**src/rtl/cache_line_fill.sv**
```systemverilog
// Cache miss-side line filler: fetches a whole line from memory one byte per beat.
// Define CACHE_CRITICAL_WORD_FIRST_EN to fetch the missed byte first (wrapping order).
module cache_line_fill #(
   parameter int ADDR_W     = 16,
   parameter int DATA_W     = 8,
   parameter int LINE_BYTES = 4,
   parameter int TIMEOUT    = 16
) (
   input  logic              clk_1,
   input  logic              rst,
   input  logic              miss_valid,
   output logic              miss_ready,
   input  logic [ADDR_W-1:0] miss_addr,
   output logic              mem_req,
   output logic [ADDR_W-1:0] mem_addr,
   input  logic              mem_ack,
   input  logic [DATA_W-1:0] mem_rdata,
   output logic              fill_we,
   output logic [ADDR_W-1:0] fill_addr,
   output logic [DATA_W-1:0] fill_data,
   output logic              fwd_valid,
   output logic [DATA_W-1:0] fwd_data,
   output logic              busy,
   output logic              done,
   output logic              err
);

   // state | meaning
   // IDLE  | waiting for a miss, miss_ready high
   // REQ   | memory read of current beat outstanding, timeout running
   // FILL  | write latched beat into the cache, forward if it is the missed byte
   // DONE  | one-cycle completion pulse
   // ERR   | one-cycle abort pulse after timeout

   localparam int OFF_W = $clog2(LINE_BYTES);
   localparam int TMR_W = (TIMEOUT > 1) ? $clog2(TIMEOUT) : 1;
   localparam logic [OFF_W-1:0] K_LAST   = OFF_W'(LINE_BYTES - 1);
   localparam logic [TMR_W-1:0] TMR_LOAD = TMR_W'((TIMEOUT > 0) ? TIMEOUT - 1 : 0);

   typedef enum logic [2:0] {
      IDLE = 3'd0,
      REQ  = 3'd1,
      FILL = 3'd2,
      DONE = 3'd3,
      ERR  = 3'd4
   } state_t;

   state_t                    state_q, state_d;
   logic [ADDR_W-OFF_W-1:0]   base_q;
   logic [OFF_W-1:0]          miss_off_q;
   logic [OFF_W-1:0]          k_q;
   logic [TMR_W-1:0]          tmr_q;
   logic [DATA_W-1:0]         fill_data_q;
   logic [OFF_W-1:0]          beat_off;
   logic [ADDR_W-1:0]         beat_addr;
   logic                      fwd_hit;
   logic                      tmr_expired;

`ifdef CACHE_CRITICAL_WORD_FIRST_EN
   assign beat_off = miss_off_q + k_q;
`else
   assign beat_off = k_q;
`endif

   assign beat_addr   = {base_q, beat_off};
   assign fwd_hit     = (beat_off == miss_off_q);
   // Down-counter reaching zero while still unacknowledged means TIMEOUT REQ cycles elapsed.
   assign tmr_expired = (TIMEOUT != 0) && (tmr_q == '0);

   always_ff @(posedge clk_1) begin
      if (rst) begin
         state_q <= IDLE;
      end else begin
         state_q <= state_d;
      end
   end

   always_comb begin
      state_d = state_q;
      case (state_q)
         IDLE: if (miss_valid)        state_d = REQ;
         REQ: begin
            if (mem_ack)              state_d = FILL;
            else if (tmr_expired)     state_d = ERR;
         end
         FILL: state_d = (k_q == K_LAST) ? DONE : REQ;
         DONE: state_d = IDLE;
         ERR:  state_d = IDLE;
         default: state_d = IDLE;
      endcase
   end

   always_ff @(posedge clk_1) begin
      if (rst) begin
         base_q      <= '0;
         miss_off_q  <= '0;
         k_q         <= '0;
         tmr_q       <= '0;
         fill_data_q <= '0;
      end else begin
         case (state_q)
            IDLE: begin
               if (miss_valid) begin
                  base_q     <= miss_addr[ADDR_W-1:OFF_W];
                  miss_off_q <= miss_addr[OFF_W-1:0];
                  k_q        <= '0;
                  tmr_q      <= TMR_LOAD;
               end
            end
            REQ: begin
               if (mem_ack) begin
                  fill_data_q <= mem_rdata;
               end else if (tmr_q != '0) begin
                  tmr_q <= tmr_q - TMR_W'(1);
               end
            end
            FILL: begin
               if (k_q != K_LAST) begin
                  k_q   <= k_q + OFF_W'(1);
                  tmr_q <= TMR_LOAD;
               end
            end
            default: ;
         endcase
      end
   end

   always_comb begin
      miss_ready = (state_q == IDLE) && !rst;
      mem_req    = (state_q == REQ);
      mem_addr   = mem_req ? beat_addr : '0;
      fill_we    = (state_q == FILL);
      fill_addr  = fill_we ? beat_addr : '0;
      fill_data  = fill_data_q;
      fwd_valid  = fill_we && fwd_hit;
      fwd_data   = fwd_valid ? fill_data_q : '0;
      busy       = (state_q != IDLE);
      done       = (state_q == DONE);
      err        = (state_q == ERR);
   end

endmodule

```
**config.mk**
```make
export PLATFORM = asap7
export DESIGN_NAME = cache_line_fill
export DESIGN_NICKNAME = d
export VERILOG_FILES = /design/src/rtl/cache_line_fill.sv
export SDC_FILE = /design/constraint.sdc
export NUM_CORES = 1
export LEC_CHECK = 0
export BUFFER_PORTS_ARGS = -buffer_cell BUFx2_ASAP7_75t_R
export CORE_ASPECT_RATIO = 0.7
export CORE_MARGIN = 2
export CORE_UTILIZATION = 50
export CORNER = BC
export DETAILED_ROUTE_END_ITERATION = 10
export GPL_TIMING_DRIVEN = 0
export PLACE_DENSITY = 0.86
export SETUP_SLACK_MARGIN = 20.0
export SLEW_MARGIN = 20
export SYNTH_ARGS = -nofsm -noshare
export SYNTH_HDL_FRONTEND = slang
export SYNTH_SLANG_ARGS = --single-unit
```
**constraint.sdc**
```tcl
# times in ps, capacitances in fF
create_clock -name clk_1 -period 270 [get_ports clk_1]
set_input_delay 54 -clock clk_1 [delete_from_list [all_inputs] [get_ports clk_1]]
set_output_delay 54 -clock clk_1 [all_outputs]
set_load 2 [all_outputs]
```
== Word level (Yosys, flattened, before mapping) ==
Cells that the tools add are included.

* Register bits after elaboration: 33
* Output and inout port bits: 55
* Logic and storage cells: 50

* Add/subtract/negate cells: 2
* Eq/ne operators: 12
* Muxes and demuxes: 16
* Reductions and logical operators: 14

{| class="wikitable"
|+ Operators with widths
! cell !! number
|-
| 16-bit 2-to-1 mux || 2
|-
| 4-bit 2-to-1 mux || 4
|-
| 4-bit case mux with 3 select lines || 1
|-
| 3-bit 2-to-1 mux || 3
|-
| 3-bit case mux with 3 select lines || 1
|-
| 8-bit 2-to-1 mux || 1
|-
| 3-bit by 2-bit == test with 1-bit output (second input constant) || 2
|-
| 2-bit 2-to-1 mux || 3
|-
| 2-bit inequality test (second input constant) || 3
|-
| 2-bit AND reduction || 3
|-
| 3-bit nonzero test || 2
|-
| 5-bit AND reduction || 1
|-
| 4-bit logical NOT || 1
|-
| 2-bit by 1-bit inequality test with 1-bit output (second input constant) || 2
|-
| 2-bit case mux with 2 select lines || 1
|-
| 4-bit nonzero test || 1
|-
| 4-bit by 1-bit subtractor with 4-bit output (second input constant) || 1
|-
| 3-bit by 1-bit == test with 1-bit output (second input constant) || 1
|-
| 3-bit == test (second input constant) || 1
|-
| 3-bit logical NOT || 1
|-
| 3-bit by 1-bit inequality test with 1-bit output (second input constant) || 1
|-
| 3-bit AND reduction || 1
|-
| 2-bit by 1-bit adder with 2-bit output (second input constant) || 1
|-
| 2-bit == test || 1
|-
| 4 further kinds || 5
|}

== Logic depth before layout (Yosys ltp) ==
Gate-level depths: netlist of run 1.

* Depth after elaboration: 4
* Depth in mapped cells: 7
* Mapped depth without buffers: 6

== Worst setup path after synthesis of run 1 ==
OpenSTA, ideal clock, no wires.

* Kind: flip-flop to output port
* Start: register state_q[0]
* End: output fwd_data[0]
* Arrival time: 150.6 ps
* Data required time: 216.0 ps
* Path slack: 65.4 ps
* Stages on the path, launching flop included: 6
* Buffers on the path: 1
* Cells stage by stage: DFFHQNx1 AND2x2 NAND2x1 OR3x1 BUFx3 NOR2x1

* Cells in the longest elaborated chain, start to end: 3

{| class="wikitable"
|+ Ends and longest elaborated chain
! element !! line !! RTL
|-
| from (decl) || 48 || <nowiki>state_t state_q, state_d;</nowiki>
|-
| from (signal assigned) || 74 || <nowiki>state_q <= state_d;</nowiki>
|-
| 3-bit by 2-bit == test with 1-bit output || 132 || <nowiki>fill_we = (state_q == FILL);</nowiki>
|-
| 1-bit logical AND || 135 || <nowiki>fwd_valid = fill_we && fwd_hit;</nowiki>
|-
| 8-bit 2-to-1 mux || 136 || <nowiki>fwd_data = fwd_valid ? fill_data_q : '0;</nowiki>
|-
| to (decl) || 22 || <nowiki>output logic [DATA_W-1:0] fwd_data,</nowiki>
|}

No other way between the ends.

== Worst setup path after layout of run 1 ==
* Start: register state_q[2]
* End: output mem_addr[15]

* Cells in the longest elaborated chain, start to end: 2

{| class="wikitable"
|+ Ends and longest elaborated chain
! element !! line !! RTL
|-
| 3-bit by 1-bit == test with 1-bit output || 130 || <nowiki>mem_req = (state_q == REQ);</nowiki>
|-
| 16-bit 2-to-1 mux || 131 || <nowiki>mem_addr = mem_req ? beat_addr : '0;</nowiki>
|-
| to (decl) || 15 || <nowiki>output logic [ADDR_W-1:0] mem_addr,</nowiki>
|}

No other way between the ends.

==> impl_metrics.yaml, run 1 <==
global_routing:
  grt_pass1_wl_mm: 1.032
  grt_pass1_vias: 2047
  grt_usage_pct: 6.501
  grt_overflow: 0
  grt_max_degree: 11
logic_synthesis:
  yosysUniqueCellTypes: 22
  syn_area_per_cell_um2: 0.1239
  yosys_warnings: 1
  synthCells: 201
  syn_area_um2: 24.90
  ys_ff_latch: 33
  synth.yosys.seq_area_share_pct: 38.64
  synth_fp_nets: 229
clock_network:
  cts_tree: "built"
  cts_buffer_depth: 2
  cts.sinks: 33
  clk-insertion-delay-late_ps: 37
  clk_pin_slew_ps: 23
  cts_root_buffer: "BUFx2"
  numCtsBuffers: 5
  htreeDepth: 2
finish:
  layout-drive-gt1-share_pct: 54.43
  layout_common_cells: "BUFx2 (94), NOR2x1 (38), DFFHQNx1 (31)"
  multi_input_area_um2: 13.41
  diodes: 0
  area_delta_synth_final_pct: 38.41
  fillCellCount: 256
  final_nets: 332
  layout_commonest_cell: "BUFx2"
  regArea_um2: 9.652
  fin_cells: 347
power:
  ir_drop_v: 0.004921
  p_leak_nw: 22.40
  powerDensity_mw_per_mm2: 13770
placement:
  io_buffers: 82
  dp.cells: 325
  hpwl_um: 532.2
  gp_congestion: 0.5335
route:
  first_iter_violations: 47
  ant_nets: 0
  m3_length_um: 285
  post-route-drc-count: 0
  dr.pass1.iters: 2
  vias: 2193
  routed_wirelength_um: 684
  vias_per_cell: 6.320
  routedWlPerCell_um: 1.971
  m2_length_um: 266
  dr_wl_m4_um: 87
timing:
  maxSlewHeadroom_pct: 87.12
  hold_viol: 0
  tns_ps: 0
  fin_crit_ps: 248.2
  finalCritPeriodShare_pct: 91.92
  fin_skew_ps: 2.936
  slew_violations: 0
  fmax_mhz: 4029
  rsz0062_at_grt: "true"
  worst_pin_slew_ps: 41.23
  setup_viol_count_final: 0
flow_run:
  drv_cap: 0
floorplanning:
  die_x_um: 12.44
  dieHeight_um: 9.905
  core_um2: 47.46
  start_util_pct: 52.47
  fp-row-count: 21
  io_pins: 83
  dieArea_um2: 123.2
worst_setup_path:
  setup.worst_path.class: "reg -> out"
  crit_chain: "INVx1 -> OR3x1 -> BUFx6f -> BUFx4f -> BUFx3 -> NOR2x1 -> BUFx3"
  critical_path_required_ps: 216
  crit_top_cell: "BUFx3"
  reg2reg_depth: 7
  crit_arrival_ps: 194
  slowest_stage: "DFFHQNx1"
  crit_path_start_kind: "register"
  cp-startpoint: "state_q[2]"
  r2r_slack_ps: 83
  cp-end-kind: "output pin"
  reg2reg_to: "base_q[1]"
  rr_startpoint: "state_q[2]"
  cp_max_fo: 5
  cp_slowest_stage_delay_ps: 50
  endpoint: "mem_addr[15]"
worst_hold_path:
  hold_path_class: "in -> reg"
run_status:
  status: "complete, no violations"
-- what timing repair did --
action                     CTS  global route
pin swaps                    1             4
gates resized for setup      5            12
hold buffers                 0             0
setup buffers                8             6
setup endpoints to repair   32            32
-- sequential cells by signal (all words and copies together), names as in the netlist --
name / cells
base_q: 14
fill_data: 8
tmr_q: 4
state_q: 3
beat_off: 2
miss_off_q: 2
-- Yosys cell counts, drive strengths merged --
cell / count / area [um^2]
NAND2: 23 / 2.012
OAI21: 1 / 0.1166
OR4: 1 / 0.1021
OR3: 5 / 0.4374
DFFHQN: 33 / 9.623
AOI221: 1 / 0.2041
AOI211: 2 / 0.3499
OA211: 26 / 3.033
NOR2: 38 / 3.324
BUF: 13 / 1.123
AND3: 7 / 0.6124
OA21: 7 / 0.7144
AO21: 9 / 0.7873
XNOR2: 1 / 0.1604
AND2: 7 / 0.6124
AND4: 3 / 0.3062
INV: 21 / 0.9769
OR2: 1 / 0.08748
XOR2: 2 / 0.3208
-- metal layers --
| layer | part of all wire [%] | global-route usage (%) |
|---|---|---|
| M3 | 42 | 11.51 |
| M7 | 0 | 0 |
| M5 | 6.6 | 2.773 |
| M2 | 39 | 14.23 |
| M4 | 13 | 3.569 |
| M6 | 0 | 0 |
-- through the flow --
| stage | power, W | utilization [%] | setup slack, ps | hold WS (ps) | area (um^2) |
|---|---|---|---|---|---|
| floorplan | 0.0003346 | - | 65.39 | 41.00 | 24.90 |
| global placement | 0.0003644 | 67.65 | 42.65 | 42.95 | 32.11 |
| detailed placement | 0.0003663 | 67.65 | 40.68 | 43.71 | 32.11 |
| CTS | 0.0004668 | 70.69 | 20.47 | 24.85 | 33.55 |
| global route | 0.0004874 | 72.63 | 16.36 | 23.61 | 34.47 |
| finish | 0.0004745 | 72.63 | 21.82 | 24.93 | 34.47 |
-- kinds of logic (layout without fill, tap and decap cells) --
kind of cell           count (synthesis)  count (layout)  share of synthesized area [%]
AND/OR/NAND/NOR                       85              85                          30.09
XOR/XNOR                               3               3                          1.932
buffers and inverters                 34             138                          8.431
AO/OA/AOI/OAI                         46              46                          20.90
flip-flops                            33              33                          38.64
-- area by class of cell --
| type | instances | area share [%] |
|---|---|---|
| Tap cell | 42 | 3.553 |
| Clock buffer | 8 | 1.692 |
| Timing Repair Buffer | 96 | 21.28 |
| Buffer | 13 | 3.680 |
| Inverter | 21 | 2.876 |
| Multi-Input combinational cell | 134 | 38.92 |
| Sequential cell | 33 | 28.00 |
-- power by group --
part / switching, W / leakage, nW / internal (W)
sequential: 0.0000202 / 5.42 / 0.000209
clock: 0.0000612 / 0.348 / 0.0000390
combinational: 0.0000676 / 16.6 / 0.0000780
total: 0.000149 / 22.4 / 0.000326
-- critical path, delay by kind of cell (launching register included) --
| family | cells | cell delay (ps) |
|---|---|---|
| flops | 1 | 50 |
| buf+inv | 5 | 74 |
| simple gates | 2 | 31 |
-- worst min-delay path by stage --
| stage | from | end | slack, ps | depth (start not counted) |
|---|---|---|---|---|
| 3_3_place_gp | tmr_q[3] | tmr_q[3] | 43 | 1 |
| 6_report | rst | tmr_q[0] | 25 | 2 |
| 2_1_floorplan | tmr_q[3] | tmr_q[3] | 41 | 1 |
| 5_1_grt | rst | tmr_q[0] | 24 | 2 |
| 4_1_cts | rst | tmr_q[0] | 25 | 2 |
| 3_5_place_dp | tmr_q[3] | tmr_q[3] | 44 | 1 |
(Power assumes the default switching activity.)
==> inputs of run 2 (changes only) <==
--- a/config.mk
+++ b/config.mk
@@ -8,11 +8,11 @@
 export BUFFER_PORTS_ARGS = -buffer_cell BUFx2_ASAP7_75t_R
 export CORE_ASPECT_RATIO = 0.7
 export CORE_MARGIN = 2
-export CORE_UTILIZATION = 50
+export CORE_UTILIZATION = 44
 export CORNER = BC
 export DETAILED_ROUTE_END_ITERATION = 10
 export GPL_TIMING_DRIVEN = 0
-export PLACE_DENSITY = 0.86
+export PLACE_DENSITY = 0.8
 export SETUP_SLACK_MARGIN = 20.0
 export SLEW_MARGIN = 20
 export SYNTH_ARGS = -nofsm -noshare
==> constraint.sdc (replaced) <==
# times in ps, capacitances in fF
create_clock -name clk_1 -period 207 [get_ports clk_1]
set_input_delay 41.4 -clock clk_1 [delete_from_list [all_inputs] [get_ports clk_1]]
set_output_delay 41.4 -clock clk_1 [all_outputs]
set_load 2 [all_outputs]
==> impl_metrics.yaml, run 2 (synthesis gave the netlist of run 1 again) <==
worst_setup_path:
  crit_chain: "INVx1 -> OR3x1 -> BUFx6f -> INVx4 -> BUFx6f -> AND2x4 -> BUFx6f"
  rr_startpoint: "state_q[2]"
  crit_top_cell: "BUFx6f"
  critical_path_required_ps: 166
  cp_slowest_stage_delay_ps: 47
  setup.worst_path.class: "reg -> out"
  cp_max_fo: 7
  crit_arrival_ps: 185
  slowest_stage: "DFFHQNx1"
  cp-end-kind: "output pin"
  cp-startpoint: "state_q[2]"
  crit_path_start_kind: "register"
power:
  p_int_w: 0.0004546
  power.total_w: 0.0006721
  clkPwrFrac_pct: 20.9
  power_frac_comb_pct: 34.0
  switchingPower_w: 0.0002175
  swShare_pct: 32.36
  powerDensity_mw_per_mm2: 17110
  p_leak_nw: 29.02
  p_seq_share_pct: 45.1
  ir_drop_v: 0.006066
floorplanning:
  dieHeight_um: 10.29
  start_util_pct: 47.05
  dieArea_um2: 133.7
  die_x_um: 12.99
  io_pins: 83
  core_um2: 52.93
  fp-row-count: 22
timing:
  worst_pin_slew_ps: 42.79
  maxSlewHeadroom_pct: 86.63
  finalCritPeriodShare_pct: 109.3
  slew_violations: 0
  fin_skew_ps: 3.034
  fin_crit_ps: 226.2
  tns_ps: -513.2
  worst_slack_ps: -19.16
  rsz0062_at_grt: "true"
  hold_viol: 0
  setup_viol_count_final: 42
  fmax_mhz: 4422
clock_network:
  numCtsBuffers: 5
  holdBufCountCts: 0
  cts_root_buffer: "BUFx2"
  clk-insertion-delay-late_ps: 38
  cts.sinks: 33
  clk_pin_slew_ps: 24
  cts_tree: "built"
  cts_buffer_depth: 2
  htreeDepth: 2
finish:
  largest_register_ffs: 14
  fin_util_pct: 74.21
  final_nets: 344
  fin_cells: 361
  layout_common_cells: "BUFx3 (51), BUFx2 (49), DFFHQNx1 (31)"
  layout_commonest_cell: "BUFx3"
  area_delta_synth_final_pct: 57.73
  diodes: 0
  fin_area_um2: 39.28
  layout-drive-gt1-share_pct: 62.15
  fillCellCount: 244
  regMostFlops: "base_q"
route:
  vias_per_cell: 6.501
  post-route-drc-count: 0
  first_iter_violations: 49
  ant_nets: 0
  dr.pass1.iters: 4
  routed_wirelength_um: 781
  routedWlPerCell_um: 2.163
  vias: 2347
run_status:
  status: "finished with violations"
  violations: "setup timing"
placement:
  io_buffers: 82
  dp.cells: 327
  place_area_um2: 32.24
  gp_congestion: 0.5395
  hpwl_um: 528.9
global_routing:
  grt_overflow: 0
  grt_pass1_vias: 2164
  grt_max_degree: 11
  grt_usage_pct: 6.545
  grt_pass1_wl_mm: 1.108
worst_hold_path:
  holdCritStartpoint: "rst"
  hold_path_class: "in -> reg"
flow_run:
  drv_cap: 0
[run 2: path summary, 6_finish.rpt]
path / slack [ps] / cells after the start / end
worst max-delay path: -19 / 7 / mem_addr[1]
worst min-delay path: 11 / 2 / tmr_q[0]
worst max register to register: 21 / 9 / fill_data[4]
worst min register to register: 44 / 1 / tmr_q[3]
[run 2: routing by layer]
metal | up-vias | routed length [um] | GRT usage [%]
M3 | 181 | 355 | 11.69
M4 | 49 | 103 | 3.631
M2 | 1223 | 278 | 13.85
M5 | 0 | 43 | 3.059
M1 | 894 | - | -
M7 | - | 0 | 0
M6 | 0 | 0 | 0
[run 2: final cells by class]
type | count | area, um^2 | area share [%]
Multi-Input combinational cell | 134 | 14.46 | 36.82
Timing Repair Buffer | 108 | 10.22 | 26.02
Sequential cell | 33 | 9.652 | 24.57
Buffer | 13 | 2.012 | 5.122
Tap cell | 44 | 1.283 | 3.267
Inverter | 21 | 1.021 | 2.598
Clock buffer | 7 | 0.5540 | 1.411
Clock inverter | 1 | 0.07290 | 0.1856
[run 2: stage by stage]
step	worst slack [ps]	hold slack, ps
detailed placement	-0.02881	43.28
finish	-19.16	10.85
global placement	0.5799	42.98
CTS	-15.14	10.82
floorplan	20.44	36.66
global route	-22.90	10.62
[run 2: power by group through the flow]
stage | Combinational, W | Clock (W) | Sequential, W
finish | 0.000229 | 0.000141 | 0.000303
global route | 0.000237 | 0.000146 | 0.000304
CTS | 0.000203 | 0.000139 | 0.000300
detailed placement | 0.000170 | 0 | 0.000308
global placement | 0.000169 | 0 | 0.000308
floorplan | 0.000131 | 0 | 0.000306
[run 2: worst max-delay path: cells and delay by family, from the launching register on]
family	cells	cell delay (ps)
simple gates	2	38
flops	1	47
buf+inv	5	59
[run 2: what timing repair did]
action,4_1_cts,5_1_grt
cloned,1,1
gates resized for setup,87,29
setup buffers,16,8
pin swaps,3,13
endpoints found under the setup margin,45,65
==> inputs of run 3 (changes only) <==
--- a/config.mk
+++ b/config.mk
@@ -12,7 +12,8 @@
 export CORNER = BC
 export DETAILED_ROUTE_END_ITERATION = 10
 export GPL_TIMING_DRIVEN = 0
-export PLACE_DENSITY = 0.8
+export PLACE_DENSITY = 0.77
+export REMOVE_ABC_BUFFERS = 1
 export SETUP_SLACK_MARGIN = 20.0
 export SLEW_MARGIN = 20
 export SYNTH_ARGS = -nofsm -noshare
==> impl_metrics.yaml, run 3 (synthesis gave the netlist of run 1 again) <==
global_routing:
  grt_max_degree: 35
  grt_overflow: 0
  grt_usage_pct: 6.077
  grt_pass1_vias: 1977
  grt_pass1_wl_mm: 1.036
clock_network:
  cts_root_buffer: "BUFx2"
  cts_buffer_depth: 2
  cts_tree: "built"
  cts.sinks: 33
  numCtsBuffers: 5
  htreeDepth: 2
  holdBufCountCts: 0
  clk-insertion-delay-late_ps: 37
  clk_pin_slew_ps: 22
route:
  ant_nets: 0
  routedWlPerCell_um: 2.076
  dr.pass1.iters: 4
  first_iter_violations: 87
  vias_per_cell: 6.431
  post-route-drc-count: 0
  routed_wirelength_um: 712
  vias: 2206
timing:
  fin_crit_ps: 226.6
  slew_violations: 0
  rsz0062_at_grt: "true"
  fin_skew_ps: 2.720
  fmax_mhz: 4413
  finalCritPeriodShare_pct: 109.5
  hold_viol: 0
  worst_slack_ps: -19.60
  setup_viol_count_final: 42
  worst_pin_slew_ps: 125.4
  maxSlewHeadroom_pct: 60.82
worst_setup_path:
  path_buf_inv: 3
  crit_path_start_kind: "register"
  cp_top_family: "simple AND/OR/NAND/NOR gates"
  r2r_slack_ps: 6
  endpoint: "mem_addr[5]"
  crit_arrival_ps: 185
  cp_slowest_stage_delay_ps: 46
  cp-startpoint: "state_q[2]"
  crit_chain: "INVx1 -> OR3x4 -> BUFx12f -> NOR2x2 -> BUFx6f"
  setup.worst_path.class: "reg -> out"
  reg2reg_depth: 7
  rr_startpoint: "state_q[2]"
  critical_path_required_ps: 166
  cp-end-kind: "output pin"
  reg2reg_to: "tmr_q[2]"
  cp_max_fo: 8
  critical_path_cell_count: 5
  slowest_stage: "DFFHQNx1"
run_status:
  violations: "setup timing"
  status: "finished with violations"
power:
  ir_drop_v: 0.007195
  p_leak_nw: 25.44
  power.total_w: 0.0006723
  powerDensity_mw_per_mm2: 18500
placement:
  place_area_um2: 31.04
  gp_congestion: 0.5413
  post-place-ws_ps: -55.97
  io_buffers: 82
  hpwl_um: 497.1
finish:
  regMostFlops: "base_q"
  diodes: 0
  layout-drive-gt1-share_pct: 58.19
  final_nets: 326
  fin_area_um2: 36.33
  layout_common_cells: "BUFx2 (45), BUFx3 (45), DFFHQNx1 (31)"
  area_delta_synth_final_pct: 45.90
  fin_util_pct: 68.65
  largest_register_ffs: 14
floorplanning:
  die_x_um: 12.99
  start_util_pct: 47.05
  io_pins: 83
  fp-row-count: 22
  dieArea_um2: 133.7
  dieHeight_um: 10.29
  core_um2: 52.93
worst_hold_path:
  min_path_cells: 2
  hold_path_class: "in -> reg"
flow_run:
  drv_cap: 0
-- run 3: worst min path at each step --
stage	endpoint	start
after floorplan	tmr_q[0]	rst
after global placement	tmr_q[3]	tmr_q[3]
after detailed placement	tmr_q[3]	tmr_q[3]
after CTS	tmr_q[0]	rst
after global routing	tmr_q[0]	rst
final	tmr_q[0]	rst
-- run 3: final cells by class --
type,count,area [um^2]
clock buffer,8,0.8311
fill,302,16.59
multi-input combinational,136,14.30
tap,44,1.283
sequential,33,9.652
inverter,21,1.021
timing repair buffer,101,9.244
-- run 3: metal layers --
metal | GRT usage (%) | wire [um]
M7 | 0 | 0
M6 | 0 | 0
M5 | 1.950 | 29
M4 | 6.152 | 146
M3 | 9.109 | 269
M2 | 13.27 | 266
-- run 3: where the power goes --
part	internal, W	leakage [nW]	switching, W
clock network	0.0000881	0.620	0.0000826
logic	0.000108	19.4	0.0000929
registers	0.000272	5.42	0.0000291
-- run 3: per-stage QoR --
step                setup TNS, ps  hold WS (ps)  cells
floorplan                  -448.7         36.66    188
global placement            -1742         43.02    314
detailed placement          -1842         42.28    314
CTS                        -518.1         11.28    339
global route               -877.2         10.20    343
finish                     -629.9         11.57    343
-- run 3: what timing repair did --
action / in CTS / in global routing
setup endpoints to repair: 78 / 70
pin swaps: 5 / 5
gates cloned: 2 / 1
resized for setup: 70 / 13
setup buffers: 15 / 3
